### config.mk
export PLATFORM = asap7
export DESIGN_NAME = clint_timer
export DESIGN_NICKNAME = d
export VERILOG_FILES = /design/src/rtl/clint_timer.sv
export SDC_FILE = /design/constraint.sdc
export NUM_CORES = 1
export LEC_CHECK = 0
export BUFFER_PORTS_ARGS = -buffer_cell BUFx2_ASAP7_75t_R
export CAP_MARGIN = 25
export CORE_ASPECT_RATIO = 1.2
export CORE_MARGIN = 2
export CORE_UTILIZATION = 60
export CORNER = TC
export DETAILED_ROUTE_END_ITERATION = 10
export GPL_TIMING_DRIVEN = 0
export PLACE_DENSITY_LB_ADDON = 0.1
export SYNTH_ARGS = -nofsm -noshare
export SYNTH_HDL_FRONTEND = slang
export SYNTH_SLANG_ARGS = --single-unit
### constraint.sdc
# times in ps, capacitances in fF
create_clock -name clk -period 1050 [get_ports clk]
set_input_delay 105 -clock clk [delete_from_list [all_inputs] [get_ports clk]]
set_output_delay 105 -clock clk [all_outputs]
set_load 1 [all_outputs]
### src/rtl/clint_timer.sv
// -----------------------------------------------------------------------------
// clint_timer
// Core-local interruptor for a single hart. A memory-mapped responder on the
// uncached data-bus path that holds mtime, mtimecmp and msip, and drives the
// timer (trint) and software (swint) interrupt lines of the machine-mode CSRs.
//
// Register map (offset from BASE_ADDR, 8-byte aligned, addr[2:0] ignored):
//   0x0000  msip      bit0 R/W, bits 63:1 read as 0
//   0x4000  mtimecmp  64-bit R/W
//   0xBFF8  mtime     64-bit R/W (write only when CLINT_MTIME_WRITE_EN is defined)
//   other   unmapped  -> resp_err=1, resp_rdata=0, no state change
//
// Build option:
//   CLINT_MTIME_WRITE_EN  defined   : stores to mtime take effect.
//                         undefined : stores to mtime complete without error
//                                     and have no effect.
//
// Parameters:
//   BASE_ADDR  base of the CLINT window
//   TICK_DIV   core cycles per mtime increment (>= 1)
//
// Ports:
//   clk, reset     core clock, synchronous active-high reset
//   req_*          bus request; req_valid is held by the requester until resp_ok
//   resp_ok        one-cycle completion pulse, the cycle after acceptance
//   resp_err       valid with resp_ok, 1 = unmapped address
//   resp_rdata     load data, valid with resp_ok
//   trint          timer interrupt pending (mtime >= mtimecmp, unsigned)
//   swint          software interrupt pending (msip[0])
//   mtime_o        current mtime register
//   dbg_fsm_state  current bus FSM state (0 = IDLE, 1 = RESP)
//
// Handshake: a request is accepted on a rising edge where the FSM is IDLE and
// req_valid=1. The access (load sample or store) happens on that same edge and
// resp_ok is high for exactly the following cycle. No request is accepted in
// the RESP cycle, so a requester that keeps req_valid high after resp_ok is
// accepted again in the next IDLE cycle. A reset during a pending transaction
// drops it without any resp_ok; the requester must reissue.
// -----------------------------------------------------------------------------
module clint_timer #(
    parameter logic [63:0] BASE_ADDR = 64'h0000_0000_0200_0000,
    parameter int unsigned TICK_DIV  = 1
) (
    input  logic        clk,
    input  logic        reset,
    input  logic        req_valid,
    input  logic        req_write,
    input  logic [63:0] req_addr,
    input  logic [7:0]  req_strobe,
    input  logic [63:0] req_wdata,
    output logic        resp_ok,
    output logic        resp_err,
    output logic [63:0] resp_rdata,
    output logic        trint,
    output logic        swint,
    output logic [63:0] mtime_o,
    output logic        dbg_fsm_state
);

    localparam logic [63:0] OFF_MSIP     = 64'h0000_0000_0000_0000;
    localparam logic [63:0] OFF_MTIMECMP = 64'h0000_0000_0000_4000;
    localparam logic [63:0] OFF_MTIME    = 64'h0000_0000_0000_BFF8;

    // Divider is at least one bit wide so TICK_DIV=1 still elaborates; in that
    // case it simply stays at 0 and every edge is a tick.
    localparam int unsigned       DIV_W    = (TICK_DIV > 1) ? $clog2(TICK_DIV) : 1;
    localparam logic [DIV_W-1:0]  DIV_LAST = DIV_W'(TICK_DIV - 1);

    typedef enum logic {
        ST_IDLE = 1'b0,
        ST_RESP = 1'b1
    } state_t;

    state_t             r_state;
    state_t             w_state_next;
    logic               w_accept;
    logic               w_resp_ok;

    logic [63:0]        r_mtime;
    logic [63:0]        r_mtimecmp;
    logic               r_msip;
    logic [DIV_W-1:0]   r_div;
    logic               r_resp_err;
    logic [63:0]        r_resp_rdata;

    logic [63:0]        w_offset;
    logic               w_hit_msip;
    logic               w_hit_mtimecmp;
    logic               w_hit_mtime;
    logic               w_mapped;
    logic [63:0]        w_mask;
    logic [63:0]        w_mtimecmp_merged;
    logic               w_msip_next;
    logic               w_wr_msip;
    logic               w_wr_mtimecmp;
    logic               w_tick;
    logic [63:0]        w_rdata;
    logic               w_unused_addr_lsb;

    // ------------------------------------------------------------------
    // Address decode
    // ------------------------------------------------------------------
    assign w_offset          = {req_addr[63:3], 3'b000} - BASE_ADDR;
    assign w_hit_msip        = (w_offset == OFF_MSIP);
    assign w_hit_mtimecmp    = (w_offset == OFF_MTIMECMP);
    assign w_hit_mtime       = (w_offset == OFF_MTIME);
    assign w_mapped          = w_hit_msip | w_hit_mtimecmp | w_hit_mtime;
    assign w_unused_addr_lsb = ^req_addr[2:0];

    // ------------------------------------------------------------------
    // Bus FSM: next state and outputs
    // ------------------------------------------------------------------
    always_comb begin
        w_state_next = r_state;
        w_accept     = 1'b0;
        w_resp_ok    = 1'b0;
        case (r_state)
            ST_IDLE: begin
                if (req_valid) begin
                    w_accept     = 1'b1;
                    w_state_next = ST_RESP;
                end
            end
            ST_RESP: begin
                w_resp_ok    = 1'b1;
                w_state_next = ST_IDLE;
            end
            default: begin
                w_state_next = ST_IDLE;
            end
        endcase
    end

    always_ff @(posedge clk) begin
        if (reset) begin
            r_state <= ST_IDLE;
        end else begin
            r_state <= w_state_next;
        end
    end

    // ------------------------------------------------------------------
    // Store data merge: expand byte strobes into a bit mask
    // ------------------------------------------------------------------
    always_comb begin
        w_mask = '0;
        for (int b = 0; b < 8; b++) begin
            w_mask[b*8 +: 8] = {8{req_strobe[b]}};
        end
    end

    assign w_mtimecmp_merged = (r_mtimecmp & ~w_mask) | (req_wdata & w_mask);
    // Only bit 0 of msip exists, so only byte lane 0 can change it.
    assign w_msip_next       = req_strobe[0] ? req_wdata[0] : r_msip;

    assign w_wr_msip     = w_accept & req_write & w_hit_msip;
    assign w_wr_mtimecmp = w_accept & req_write & w_hit_mtimecmp;

    // ------------------------------------------------------------------
    // Load data mux (value before this edge's updates)
    // ------------------------------------------------------------------
    always_comb begin
        w_rdata = '0;
        if (!req_write) begin
            if (w_hit_msip) begin
                w_rdata = {63'd0, r_msip};
            end else if (w_hit_mtimecmp) begin
                w_rdata = r_mtimecmp;
            end else if (w_hit_mtime) begin
                w_rdata = r_mtime;
            end
        end
    end

    // ------------------------------------------------------------------
    // Tick divider
    // ------------------------------------------------------------------
    assign w_tick = (r_div == DIV_LAST);

    always_ff @(posedge clk) begin
        if (reset) begin
            r_div <= '0;
        end else if (w_tick) begin
            r_div <= '0;
        end else begin
            r_div <= r_div + DIV_W'(1);
        end
    end

    // ------------------------------------------------------------------
    // mtime: a store on a tick edge wins over the increment; the divider
    // keeps running either way.
    // ------------------------------------------------------------------
`ifdef CLINT_MTIME_WRITE_EN
    logic        w_wr_mtime;
    logic [63:0] w_mtime_merged;

    assign w_wr_mtime     = w_accept & req_write & w_hit_mtime;
    assign w_mtime_merged = (r_mtime & ~w_mask) | (req_wdata & w_mask);

    always_ff @(posedge clk) begin
        if (reset) begin
            r_mtime <= '0;
        end else if (w_wr_mtime) begin
            r_mtime <= w_mtime_merged;
        end else if (w_tick) begin
            r_mtime <= r_mtime + 64'd1;
        end
    end
`else
    // Stores to mtime are acknowledged by the FSM but never reach the register.
    always_ff @(posedge clk) begin
        if (reset) begin
            r_mtime <= '0;
        end else if (w_tick) begin
            r_mtime <= r_mtime + 64'd1;
        end
    end
`endif

    // ------------------------------------------------------------------
    // mtimecmp, msip and the latched response
    // ------------------------------------------------------------------
    always_ff @(posedge clk) begin
        if (reset) begin
            r_mtimecmp   <= '1;
            r_msip       <= 1'b0;
            r_resp_err   <= 1'b0;
            r_resp_rdata <= '0;
        end else begin
            if (w_wr_mtimecmp) begin
                r_mtimecmp <= w_mtimecmp_merged;
            end
            if (w_wr_msip) begin
                r_msip <= w_msip_next;
            end
            if (w_accept) begin
                r_resp_err   <= ~w_mapped;
                r_resp_rdata <= w_rdata;
            end
        end
    end

    // ------------------------------------------------------------------
    // Outputs
    // ------------------------------------------------------------------
    assign resp_ok       = w_resp_ok;
    assign resp_err      = r_resp_err;
    assign resp_rdata    = r_resp_rdata;
    assign trint         = (r_mtime >= r_mtimecmp);
    assign swint         = r_msip;
    assign mtime_o       = r_mtime;
    assign dbg_fsm_state = r_state;

endmodule
# Word level (Yosys, flattened, before mapping)
# Cells that the tools add are included.
# Widths: inputs -> output; s select.
[classes]
addsub = 3
order_cmp = 1
n_eq_ne = 2
muxes = 8
n_bitwise = 12
n_reduce_logical = 3
[ops]
columns = ["cell", "count"]
rows = [
  ["$mux 64", 4],
  ["$and 64x64->64", 2],
  ["$add 64x1->64 const B", 1],
  ["$eq 64x15->1 const B", 1],
  ["$eq 64x16->1 const B", 1],
  ["$ge 64x64->1", 1],
  ["$logic_not 64->1", 1],
  ["$not 64->64", 1],
  ["$or 64x64->64", 1],
  ["$sub 64x26->64 const B", 1],
  ["$and 1x1->1", 3],
  ["$mux 1", 3],
  ["$not 1->1", 3],
  ["$or 1x1->1", 2],
  ["$pmux 1 s2", 1],
  ["$reduce_and 2->1", 1],
  ["$reduce_or 2->1", 1],
  ["$add 1x1->1 const B", 1],
]
[totals]
ff_bits = 196
output_inout_bits = 133
wordCells = 36

# Logic depth before layout (Yosys ltp)
# Gate-level depths: netlist of run 1.
[logic_depth]
ltp_word = 6
depth_mapped = 11
ltp_nobuf = 8

# Least setup slack after synthesis of run 1
# No wires, ideal clock.
[synth_timing]
kind = "input to register"
start = "input req_addr[41]"
end = "register r_resp_rdata[18], in the netlist resp_rdata[18]"
setup_ps = 18.7
t_arrival_ps = 476.0
required_time_ps = 1031.3
setup_slack_ps = 555.3
stages = 11
n_path_buf = 3
cell_sequence = "OR3x1 OR4x1 OR4x1 OR5x1 OR5x1 BUFx3 OR5x1 BUFx3 BUFx3 OAI22x1 AO22x2"
[synth_via]
elab_chain_len = 6
[synth_lines]
columns = ["element", "line", "rtl"]
rows = [
  ["start, declared", "48", "input logic [63:0] req_addr,"],
  ["$sub 64x26->64 *", "103", "assign w_offset = {req_addr[63:3], 3'b000} - BASE_ADDR;"],
  ["$eq 64x16->1", "106", "assign w_hit_mtime = (w_offset == OFF_MTIME);"],
  ["$mux 64", "169", "end else if (w_hit_mtime) begin"],
  ["$mux 64", "167", "end else if (w_hit_mtimecmp) begin"],
  ["$mux 64 *", "165", "if (w_hit_msip) begin"],
  ["$mux 64 *", "164", "if (!req_write) begin"],
  ["end signal, assigned", "239", "r_resp_rdata <= w_rdata;"],
  ["end, declared", "84", "logic [63:0] r_resp_rdata;"],
]
# Every way passes the cells marked *; elsewhere a longest branch is shown, timed or not.
# A chain may end at the register's enable or synchronous reset.

# Final worst setup path of run 1
[layout_timing]
start = "register r_mtime[19], in the netlist mtime_o[19]"
end = "output trint"
[layout_via]
elab_chain_len = 1
[layout_lines]
columns = ["element", "line", "rtl"]
rows = [
  ["start, declared", "79", "logic [63:0] r_mtime;"],
  ["start signal, assigned", "216", "r_mtime <= r_mtime + 64'd1;"],
  ["$ge 64x64->1", "250", "assign trint = (r_mtime >= r_mtimecmp);"],
  ["end, declared", "54", "output logic trint,"],
]
# No other way between the ends.

==> metrics.txt, run 1 <==
Cells after Synth 1228; setup bufs post-CTS 0; Tmin final 579 ps; ys flop type DFFHQNx1; CTS tree done; total CTS buffers 17; drt total wl 4.03 mm; P_int 0.348 mW; Critical Path AT 474 ps; First-pass DRT Iterations 4; detailed-route wire length per cell 2.43 µm; clk slew on worst S/H paths 21 ps; Async S/R FF share, synth 0%; Leak 198 nW; vias 12517; post-route insts no fill 1658; status finished clean; GRT Util Overall 11.4%; core footprint 260 µm²; smallest setup slack after layout 471 ps; hold crit path type input pin to flop; total negative slack 0 ps; Slew Limit Headroom 63.5%; Clock Latency Late Sink 88 ps; CP required 945 ps; FP Rows 65; Switch Pwr 0.102 mW; chip width 18.9 µm; max-cap violations 0; Critical Path Source Type flop; Worst Hold Margin 56.8 ps; most frequent cell after synthesis DFFHQNx1; Yosys Warn Count 1; Area Overhead vs Synth 19.1%; Crit Path Category flop to output pin; placed instance area 183 µm²; die area 413 µm²; Design Area, Final 190 µm²; DRC errors left 0; period utilization 55.2%; top-area cell type share of the netlist area 35.8%; average size of a mapped cell 0.130 µm²; CP peak stage delay 72 ps; grt total ovfl 0; ant diodes 0; nets 1655; IR drop worst, VDD 1.10 mV; Synth cell types 38; Layout fillers 1383; CTS resizes 0; Clock Tree Buf Depth 2; crit path capture type output pin; Worst path slowest cell DFFHQNx1; first-pass GRT wire length 6.15 mm; vias in the first global route 11568; PD cells 2370 nW/µm²; sequential area share after synthesis 35.8%; CP top delay family compound AO/OA/AOI/OAI gates; share of post-route cells with drive strength above 1 44.4%; placed insts 1626; Logic pwr share 5.0%; CP cell instances INVx1, OA222x2, AO221x1, OA21x2, OA211x2, OA211x2, OR5x1, OA211x2, BUFx2; Root Driver BUFx4; Hold Buf Count CTS 0; RePlAce Congestion 0.596; reg-to-reg slack, setup 574 ps; CP max FO 6; Die Ht 21.9 µm; Top cell by count, worst path OA211x2; Vias/cell 7.55; worst slew pin tran 117 ps; Finished Core Util 73.2%; largest net degree at the start of global routing 19; detailed placement HPWL 3.22 mm; PortBufs 268; Switching Share 22.7%; CP bufs+invs 2; mapped cell area 160 µm²; Ports 273; Starting DRT DRC Count 306; DRT antenna net count 0; power consumption 0.451 mW; clock share of power 45.9%; Final setup viols 0; RSZ-0062 raised after global routing no; Slew Viols, Final 0; clock skew 6.93 ps; Starting Density 61.5%; Synth Net Count 1368; clk sinks 196; sequential power share 49.1%; pre-CTS WS 504 ps; Synth Register Bits 196; leading area contributor after synthesis DFFHQNx1; FMAX 1730 MHz; Commonest cells post-synth DFFHQNx1, INVx1, NAND2x1, OR2x2, AO21x1; CTS H-tree lvls 4; Fin. Hold Viols 0; ranking of synthesized cells by area DFFHQNx1, OAI22x1, XNOR2x2, AO22x2, NAND2x1
==> cell type report <==
cell class,instances,area [µm²],share of cell area (%)
Multi-Input combinational cell,787,87.7,46.2
Sequential cell,196,57.2,30.1
Timing Repair Buffer,268,19.5,10.3
Buffer,84,7.68,4.04
Inverter,160,7.00,3.68
Clock buffer,23,5.44,2.86
Tap cell,130,3.79,1.99
Clock inverter,9,1.69,0.890
Tie cell,1,0.0437,0.0230
==> state kept, by name (all words and copies together), names as in the netlist <==
| signal | cells |
|---|---|
| resp_err | 1 |
| r_mtimecmp | 64 |
| r_div | 1 |
| mtime_o | 64 |
| swint | 1 |
| dbg_fsm_state | 1 |
| resp_rdata | 64 |
==> layout by cell type, fill, tap and decap left out, types with 25 or more instances in the layout <==
cell type / count
OR4x1: 45
DFFHQNx1: 196
BUFx2: 329
INVx1: 160
OR5x1: 28
AO21x1: 76
OR3x1: 62
XNOR2x2: 58
AND3x1: 32
OAI21x1: 25
OAI22x1: 67
NAND2x1: 88
AND2x2: 45
OR2x2: 82
AO22x2: 60
==> tightest hold or removal path: cells and delay by family <==
family / cells / cell delay [ps]
AO/OA/AOI/OAI: 1 / 19
buffers and inverters: 1 / 15
AND/OR/NAND/NOR: 1 / 21
==> cells by family (layout without fill, tap and decap cells) <==
logic type,Yosys count,count (layout),share of synthesized area [%]
buf+inv,244,544,9.20
flops,196,196,35.8
other cells,1,1,0.0274
fa+ha+maj,4,4,0.329
compound gates,306,306,24.2
simple gates,413,413,24.0
xor+xnor,64,64,6.43
==> final timing paths <==
check,to,startpoint,cells past startpoint
setup reg to reg,mtime_o[62]$_SDFFE_PP0N_,mtime_o[25]$_SDFFE_PP0N_,9
hold reg to reg,resp_rdata[37]$_SDFFE_PP0P_,resp_rdata[37]$_SDFFE_PP0P_,2
hold / removal,r_mtimecmp[10]$_SDFFE_PP1P_,req_wdata[10],3
setup / recovery,trint,mtime_o[19]$_SDFFE_PP0N_,9
==> power groups by stage <==
stage / Clock, mW / Sequential [mW] / Combinational [mW]
final: 0.207 / 0.221 / 0.0225
after global placement: 0 / 0.230 / 0.0221
after CTS: 0.207 / 0.221 / 0.0224
after floorplan: 0 / 0.230 / 0.0102
after detailed placement: 0 / 0.230 / 0.0223
after global routing: 0.214 / 0.221 / 0.0234
==> metal layers <==
metal | up-vias | part of all wire (%) | global-route usage [%] | wire length, µm
M7 | - | 0 | 0 | 0
M2 | 6706 | 36 | 23.6 | 1440
M3 | 812 | 48 | 23.3 | 1940
M5 | 6 | 3.0 | 2.49 | 123
M4 | 132 | 13 | 6.32 | 536
M6 | 4 | 0 | 0 | 0
M1 | 4857 | - | - | -
Power figures use the tool's default switching activity.
==> run 2, diff against run 1 <==
--- a/config.mk
+++ b/config.mk
@@ -9,7 +9,7 @@
 export CAP_MARGIN = 25
 export CORE_ASPECT_RATIO = 1.2
 export CORE_MARGIN = 2
-export CORE_UTILIZATION = 60
+export CORE_UTILIZATION = 56
 export CORNER = TC
 export DETAILED_ROUTE_END_ITERATION = 10
 export GPL_TIMING_DRIVEN = 0
==> constraint.sdc (replaced) <==
# times in ps, capacitances in fF
create_clock -name clk -period 600 [get_ports clk]
set_input_delay 60 -clock clk [delete_from_list [all_inputs] [get_ports clk]]
set_output_delay 60 -clock clk [all_outputs]
set_load 1 [all_outputs]
==> run 2 against run 1 <==
Net effect:
- clock skew fell by 0.75 ps
- combinational power rose by 74%
- largest cell class unchanged
- hold slack got worse by 45 ps
- first-iteration DRC count fell by 7.8%
- die area rose by 5.7%
- final cell count rose by 0.24%
- via count fell by 1.2%
==> metrics.txt, run 2 (same netlist as run 1, synthesis figures left out) <==
total CTS buffers 17 (unchanged); CTS tree done; most frequent cells in the layout BUFx2, DFFHQNx1, INVx1; PortBufs 268 (unchanged); CP required 540 ps (-405 ps); placed instance area 183 µm² (about the same); drt total wl 4.05 mm (+0.32%); commonest non-fill, non-tap cell in the layout BUFx2; pre-CTS WS 97.6 ps (-407 ps); smallest setup slack after layout 67.9 ps (-403 ps); clk slew on worst S/H paths 20 ps (about the same); GRT Util Overall 10.8% (-0.66 points); ant diodes 0 (unchanged); vias 12365 (-1.2%); Crit Path Category flop to output pin; Logic pwr share 5.2% (+0.2 points); chip width 19.4 µm (+2.8%); total negative slack 0 ps (unchanged); Starting Density 57.5% (-3.9 points); Final setup viols 0 (unchanged); grt total ovfl 0 (unchanged); power consumption 0.749 mW (+66%); setup bufs post-CTS 0 (unchanged); First-pass DRT Iterations 4 (unchanged); core footprint 277 µm² (+6.8%); first-pass GRT wire length 6.10 mm (-0.86%); Critical Path AT 472 ps (-2 ps); Slew Viols, Final 0 (unchanged); max-cap violations 0 (unchanged); largest net degree at the start of global routing 17 (-2); worst slew pin tran 115 ps (-1.79 ps); CTS resizes 0 (unchanged); Clock Latency Late Sink 87 ps (about the same); DRC errors left 0 (unchanged); die area 437 µm² (+5.7%); Root Driver BUFx4; Fin. Hold Viols 0 (unchanged); PD cells 3970 nW/µm² (+67%); Switch Pwr 0.168 mW (+64%); nets 1655 (unchanged); clock share of power 43.1% (-2.8 points); Area Overhead vs Synth 18.2%; RSZ-0062 raised after global routing no; detailed placement HPWL 3.25 mm (+1.1%); CP max FO 6 (unchanged); Design Area, Final 189 µm² (-0.75%); clk sinks 196 (unchanged); crit path capture type output pin; Die Ht 22.5 µm (+2.9%); CTS H-tree lvls 4 (unchanged); Starting DRT DRC Count 282 (-7.8%); Finished Core Util 68.0% (-5.2 points); period utilization 88.7%; Tmin final 532 ps; IR drop worst, VDD 1.89 mV (+71%); FP Rows 67 (+3.1%); RePlAce Congestion 0.584 (-2.1%); detailed-route wire length per cell 2.43 µm (about the same); P_int 0.581 mW (+67%); FMAX 1880 MHz; Slew Limit Headroom 64.1% (+0.56 points); Critical Path Source Type flop; status finished clean; sequential power share 51.7% (+2.6 points); Ports 273 (unchanged); hold crit path type input pin to flop; share of post-route cells with drive strength above 1 44.4% (unchanged); Hold Buf Count CTS 0 (unchanged); DRT antenna net count 0 (unchanged); vias in the first global route 11304 (-2.3%); Clock Tree Buf Depth 2 (unchanged); Leak 196 nW (-0.80%); Vias/cell 7.44 (-1.5%); Switching Share 22.4% (-0.32 points); clock skew 6.18 ps (-0.750 ps)
## run 2: cell types whose count changed in the layout (fill, tap and decap cells not counted), moves of 2 or more
cell          previous run  this run
BUFx2                  329       332
CKINVDCx6p67             2         0
INVx5                    1         3
INVx6                    3         1
BUFx24                   4         2
INVx3                    1         4
## run 2: area by class of cell
cell class	count	area [µm²]
Multi-Input combinational cell	787	87.7
Buffer	84	7.68
Fill cell	1540	88.8
Tap cell	134	3.91
Tie cell	1	0.0437
Clock inverter	8	0.714
Sequential cell	196	57.2
Timing Repair Buffer	268	19.5
Clock buffer	24	4.87
Inverter	160	7.00
## run 2: path summary, 6_finish.rpt
kind	start	end	slack, ps	depth (start not counted)
max reg2reg	mtime_o[25]$_SDFFE_PP0N_	mtime_o[62]$_SDFFE_PP0N_	122	9
min	req_wdata[56]	r_mtimecmp[56]$_SDFFE_PP1P_	12	3
min reg2reg	resp_rdata[1]$_SDFFE_PP0P_	resp_rdata[1]$_SDFFE_PP0P_	66	2
max	mtime_o[19]$_SDFFE_PP0N_	trint	68	9
## run 2: worst max-delay path, stage by stage (launching register included)
cell and delay [ps]:
DFFHQNx1 71, INVx1 36, OA222x2 44, AO221x1 30, OA21x2 18, OA211x2 36
OA211x2 35, OR5x1 52, OA211x2 41, BUFx2 22
## run 2: metrics by stage
| step | cells | hold slack, ps |
|---|---|---|
| 2_1_floorplan | 1228 | 67.3 |
| 3_3_place_gp | 1630 | 65.4 |
| 3_5_place_dp | 1630 | 65.8 |
| 4_1_cts | 1662 | 10.3 |
| 5_1_grt | 1662 | 6.66 |
| 6_report | 1662 | 11.9 |
## run 2: power by group through the flow
| stage | logic (mW) | clock network [mW] | registers (mW) |
|---|---|---|---|
| after floorplan | 0.0177 | 0 | 0.402 |
| after global placement | 0.0385 | 0 | 0.402 |
| after detailed placement | 0.0390 | 0 | 0.402 |
| after CTS | 0.0391 | 0.323 | 0.388 |
| after global routing | 0.0409 | 0.333 | 0.387 |
| final | 0.0392 | 0.323 | 0.387 |
## run 2: per-layer routing
layer,up-vias,wire [µm],GRT usage (%)
M7,-,0,0
M6,0,0,0
M5,0,124,2.32
M4,123,506,6.18
M3,752,1910,21.8
M2,6633,1500,22.2
M1,4857,-,-
==> run 3, diff against run 2 <==
--- a/config.mk
+++ b/config.mk
@@ -7,9 +7,11 @@
 export LEC_CHECK = 0
 export BUFFER_PORTS_ARGS = -buffer_cell BUFx2_ASAP7_75t_R
 export CAP_MARGIN = 25
+export CELL_PAD_IN_SITES_DETAIL_PLACEMENT = 0
+export CELL_PAD_IN_SITES_GLOBAL_PLACEMENT = 1
 export CORE_ASPECT_RATIO = 1.2
 export CORE_MARGIN = 2
-export CORE_UTILIZATION = 56
+export CORE_UTILIZATION = 44
 export CORNER = TC
 export DETAILED_ROUTE_END_ITERATION = 10
 export GPL_TIMING_DRIVEN = 0
==> run 3 against run 2 <==
Net effect:
- clock skew rose by 0.97 ps
- clock-buffer cell count rose by 2
- critical path depth rose by 1
- highest routed layer unchanged
==> metrics.txt, run 3 (same netlist as run 1, synthesis figures left out) <==
Leak 197 nW (+0.52%); core footprint 356 µm² (+28%); Critical Path Source Type flop; chip width 21.4 µm (+10%); PortBufs 268 (unchanged); reg-to-reg startpoint mtime_o[25]$_SDFFE_PP0N_; CP top delay family compound AO/OA/AOI/OAI gates; detailed-route wire length per cell 2.56 µm (+5.3%); sequential power share 50.0% (-1.7 points); First-pass DRT Iterations 4 (unchanged); pre-CTS WS 92.0 ps (-5.57 ps); Starting Density 44.9% (-13 points); Area Overhead vs Synth 18.8%; worst slew pin tran 116 ps (+0.701 ps); DRT antenna net count 0 (unchanged); Switch Pwr 0.162 mW (-3.7%); Root Driver BUFx4; most frequent cells in the layout BUFx2, DFFHQNx1, INVx1; Hold Path Stages 3 (unchanged); Starting DRT DRC Count 241 (-15%); P_int 0.614 mW (+5.7%); first-pass GRT wire length 6.35 mm (+4.1%); setup bufs post-CTS 0 (unchanged); RePlAce Congestion 0.564 (-3.4%); RSZ-0062 raised after global routing no; share of post-route cells with drive strength above 1 44.3% (-0.11 points); Worst Hold Margin 11.5 ps (-0.403 ps); Crit Path Category flop to output pin; die area 532 µm² (+22%); CTS H-tree lvls 4 (unchanged); Hold Buf Count CTS 0 (unchanged); smallest setup slack after layout 65.8 ps (-2.09 ps); Switching Share 20.8% (-1.6 points); r2r endpoint mtime_o[62]$_SDFFE_PP0N_; clock share of power 44.9% (+1.8 points); clock skew 7.15 ps (+0.969 ps); Vias/cell 7.30 (-1.9%); WHS Endpoint r_mtimecmp[20]$_SDFFE_PP1P_; CP cell instances BUFx2, INVx1, OA211x2, OA22x2, OA222x2, OA21x2, OR4x1, OR5x1, OA211x2, BUFx2; crit path capture type output pin; Clock Latency Late Sink 90 ps (+3 ps); grt total ovfl 0 (unchanged); clk sinks 196 (unchanged); Die Ht 24.9 µm (+11%); detailed placement HPWL 3.44 mm (+5.7%); Clock Tree Buf Depth 2 (unchanged); Slew Viols, Final 0 (unchanged); FMAX 1870 MHz (-0.39%); ant diodes 0 (unchanged); Fin. Hold Viols 0 (unchanged); max-cap violations 0 (unchanged); status finished clean; Worst path slowest cell DFFHQNx1; CTS tree done; Final setup viols 0 (unchanged); CTS resizes 0 (unchanged); nets 1655 (unchanged); power consumption 0.776 mW (+3.6%); Slew Limit Headroom 63.8% (-0.22 points); Critical Path AT 474 ps (+2 ps); CP peak stage delay 51 ps (-20 ps); Layout fillers 1947 (+26%); CP max FO 8 (+2); reg-to-reg slack, setup 123 ps (about the same); commonest non-fill, non-tap cell in the layout BUFx2; CP required 540 ps (about the same); IR drop worst, VDD 2.03 mV (+7.3%); PD cells 4090 nW/µm² (+3.0%); GRT Util Overall 9.51% (-1.3 points); period utilization 89.0% (+0.35 points); DRC errors left 0 (unchanged); vias in the first global route 11102 (-1.8%); largest net degree at the start of global routing 17 (unchanged); FP Rows 76 (+13%); Logic pwr share 5.1% (about the same); vias 12239 (-1.0%); total CTS buffers 17 (unchanged); hold crit path type input pin to flop; Finished Core Util 53.3% (-15 points); drt total wl 4.30 mm (+6.3%); CP bufs+invs 3 (+1); FF-to-FF path depth 9 (unchanged); Tmin final 534 ps (+2.09 ps); Ports 273 (unchanged); hold wc startpoint req_wdata[20]; total negative slack 0 ps (unchanged); clk slew on worst S/H paths 21 ps (+2 ps); CP Launch Point mtime_o[40]$_SDFFE_PP0N_
-- run 3: changes by cell type in the layout (fill, tap and decap cells not counted) --
cell / delta
BUFx2: -3
BUFx4f: +3
INVx5: -3
BUFx24: +2
INVx3: -1
INVx6: -1
-- run 3: layout make-up --
class / instances / area, µm² / area share (%)
buffer: 84 / 7.68 / 4.05
clock buffer: 26 / 5.88 / 3.10
clock inverter: 3 / 0.219 / 0.115
inverter: 160 / 7.00 / 3.69
multi-input combinational: 787 / 87.7 / 46.3
sequential: 196 / 57.2 / 30.1
tap: 152 / 4.43 / 2.34
tie: 1 / 0.0437 / 0.0231
timing repair buffer: 268 / 19.5 / 10.3
-- run 3: worst max-delay path by stage --
stage	depth (start not counted)	endpoint	slack, ps
global route	10	trint	43
CTS	9	trint	59
finish	10	trint	66
global placement	12	resp_rdata[19]$_SDFFE_PP0P_	93
floorplan	11	resp_rdata[18]$_SDFFE_PP0P_	150
detailed placement	12	resp_rdata[19]$_SDFFE_PP0P_	92
-- run 3: worst min-delay path: stages --
cell and delay, ps:
BUFx2 15, OR2x2 21, AO21x1 19
-- run 3: routing by layer --
layer | vias up | part of all wire, % | wire [µm] | GRT usage [%]
M7 | - | 0 | 0 | 0
M6 | 0 | 0 | 0 | 0
M5 | 0 | 2.8 | 119 | 2.30
M4 | 113 | 12 | 523 | 5.38
M3 | 661 | 46 | 1970 | 18.3
M2 | 6611 | 39 | 1680 | 20.6
M1 | 4854 | - | - | -
-- run 3: stage by stage --
stage / area, µm² / instances
after floorplan: 160 / 1228
after global placement: 184 / 1648
after detailed placement: 184 / 1648
after CTS: 190 / 1677
after global routing: 190 / 1677
final: 190 / 1677
-- run 3: power by group through the flow --
stage	registers [mW]	logic, mW	clock network, mW
after floorplan	0.402	0.0177	0
after global placement	0.402	0.0393	0
after detailed placement	0.402	0.0396	0
after CTS	0.388	0.0397	0.353
after global routing	0.387	0.0414	0.364
final	0.388	0.0395	0.349
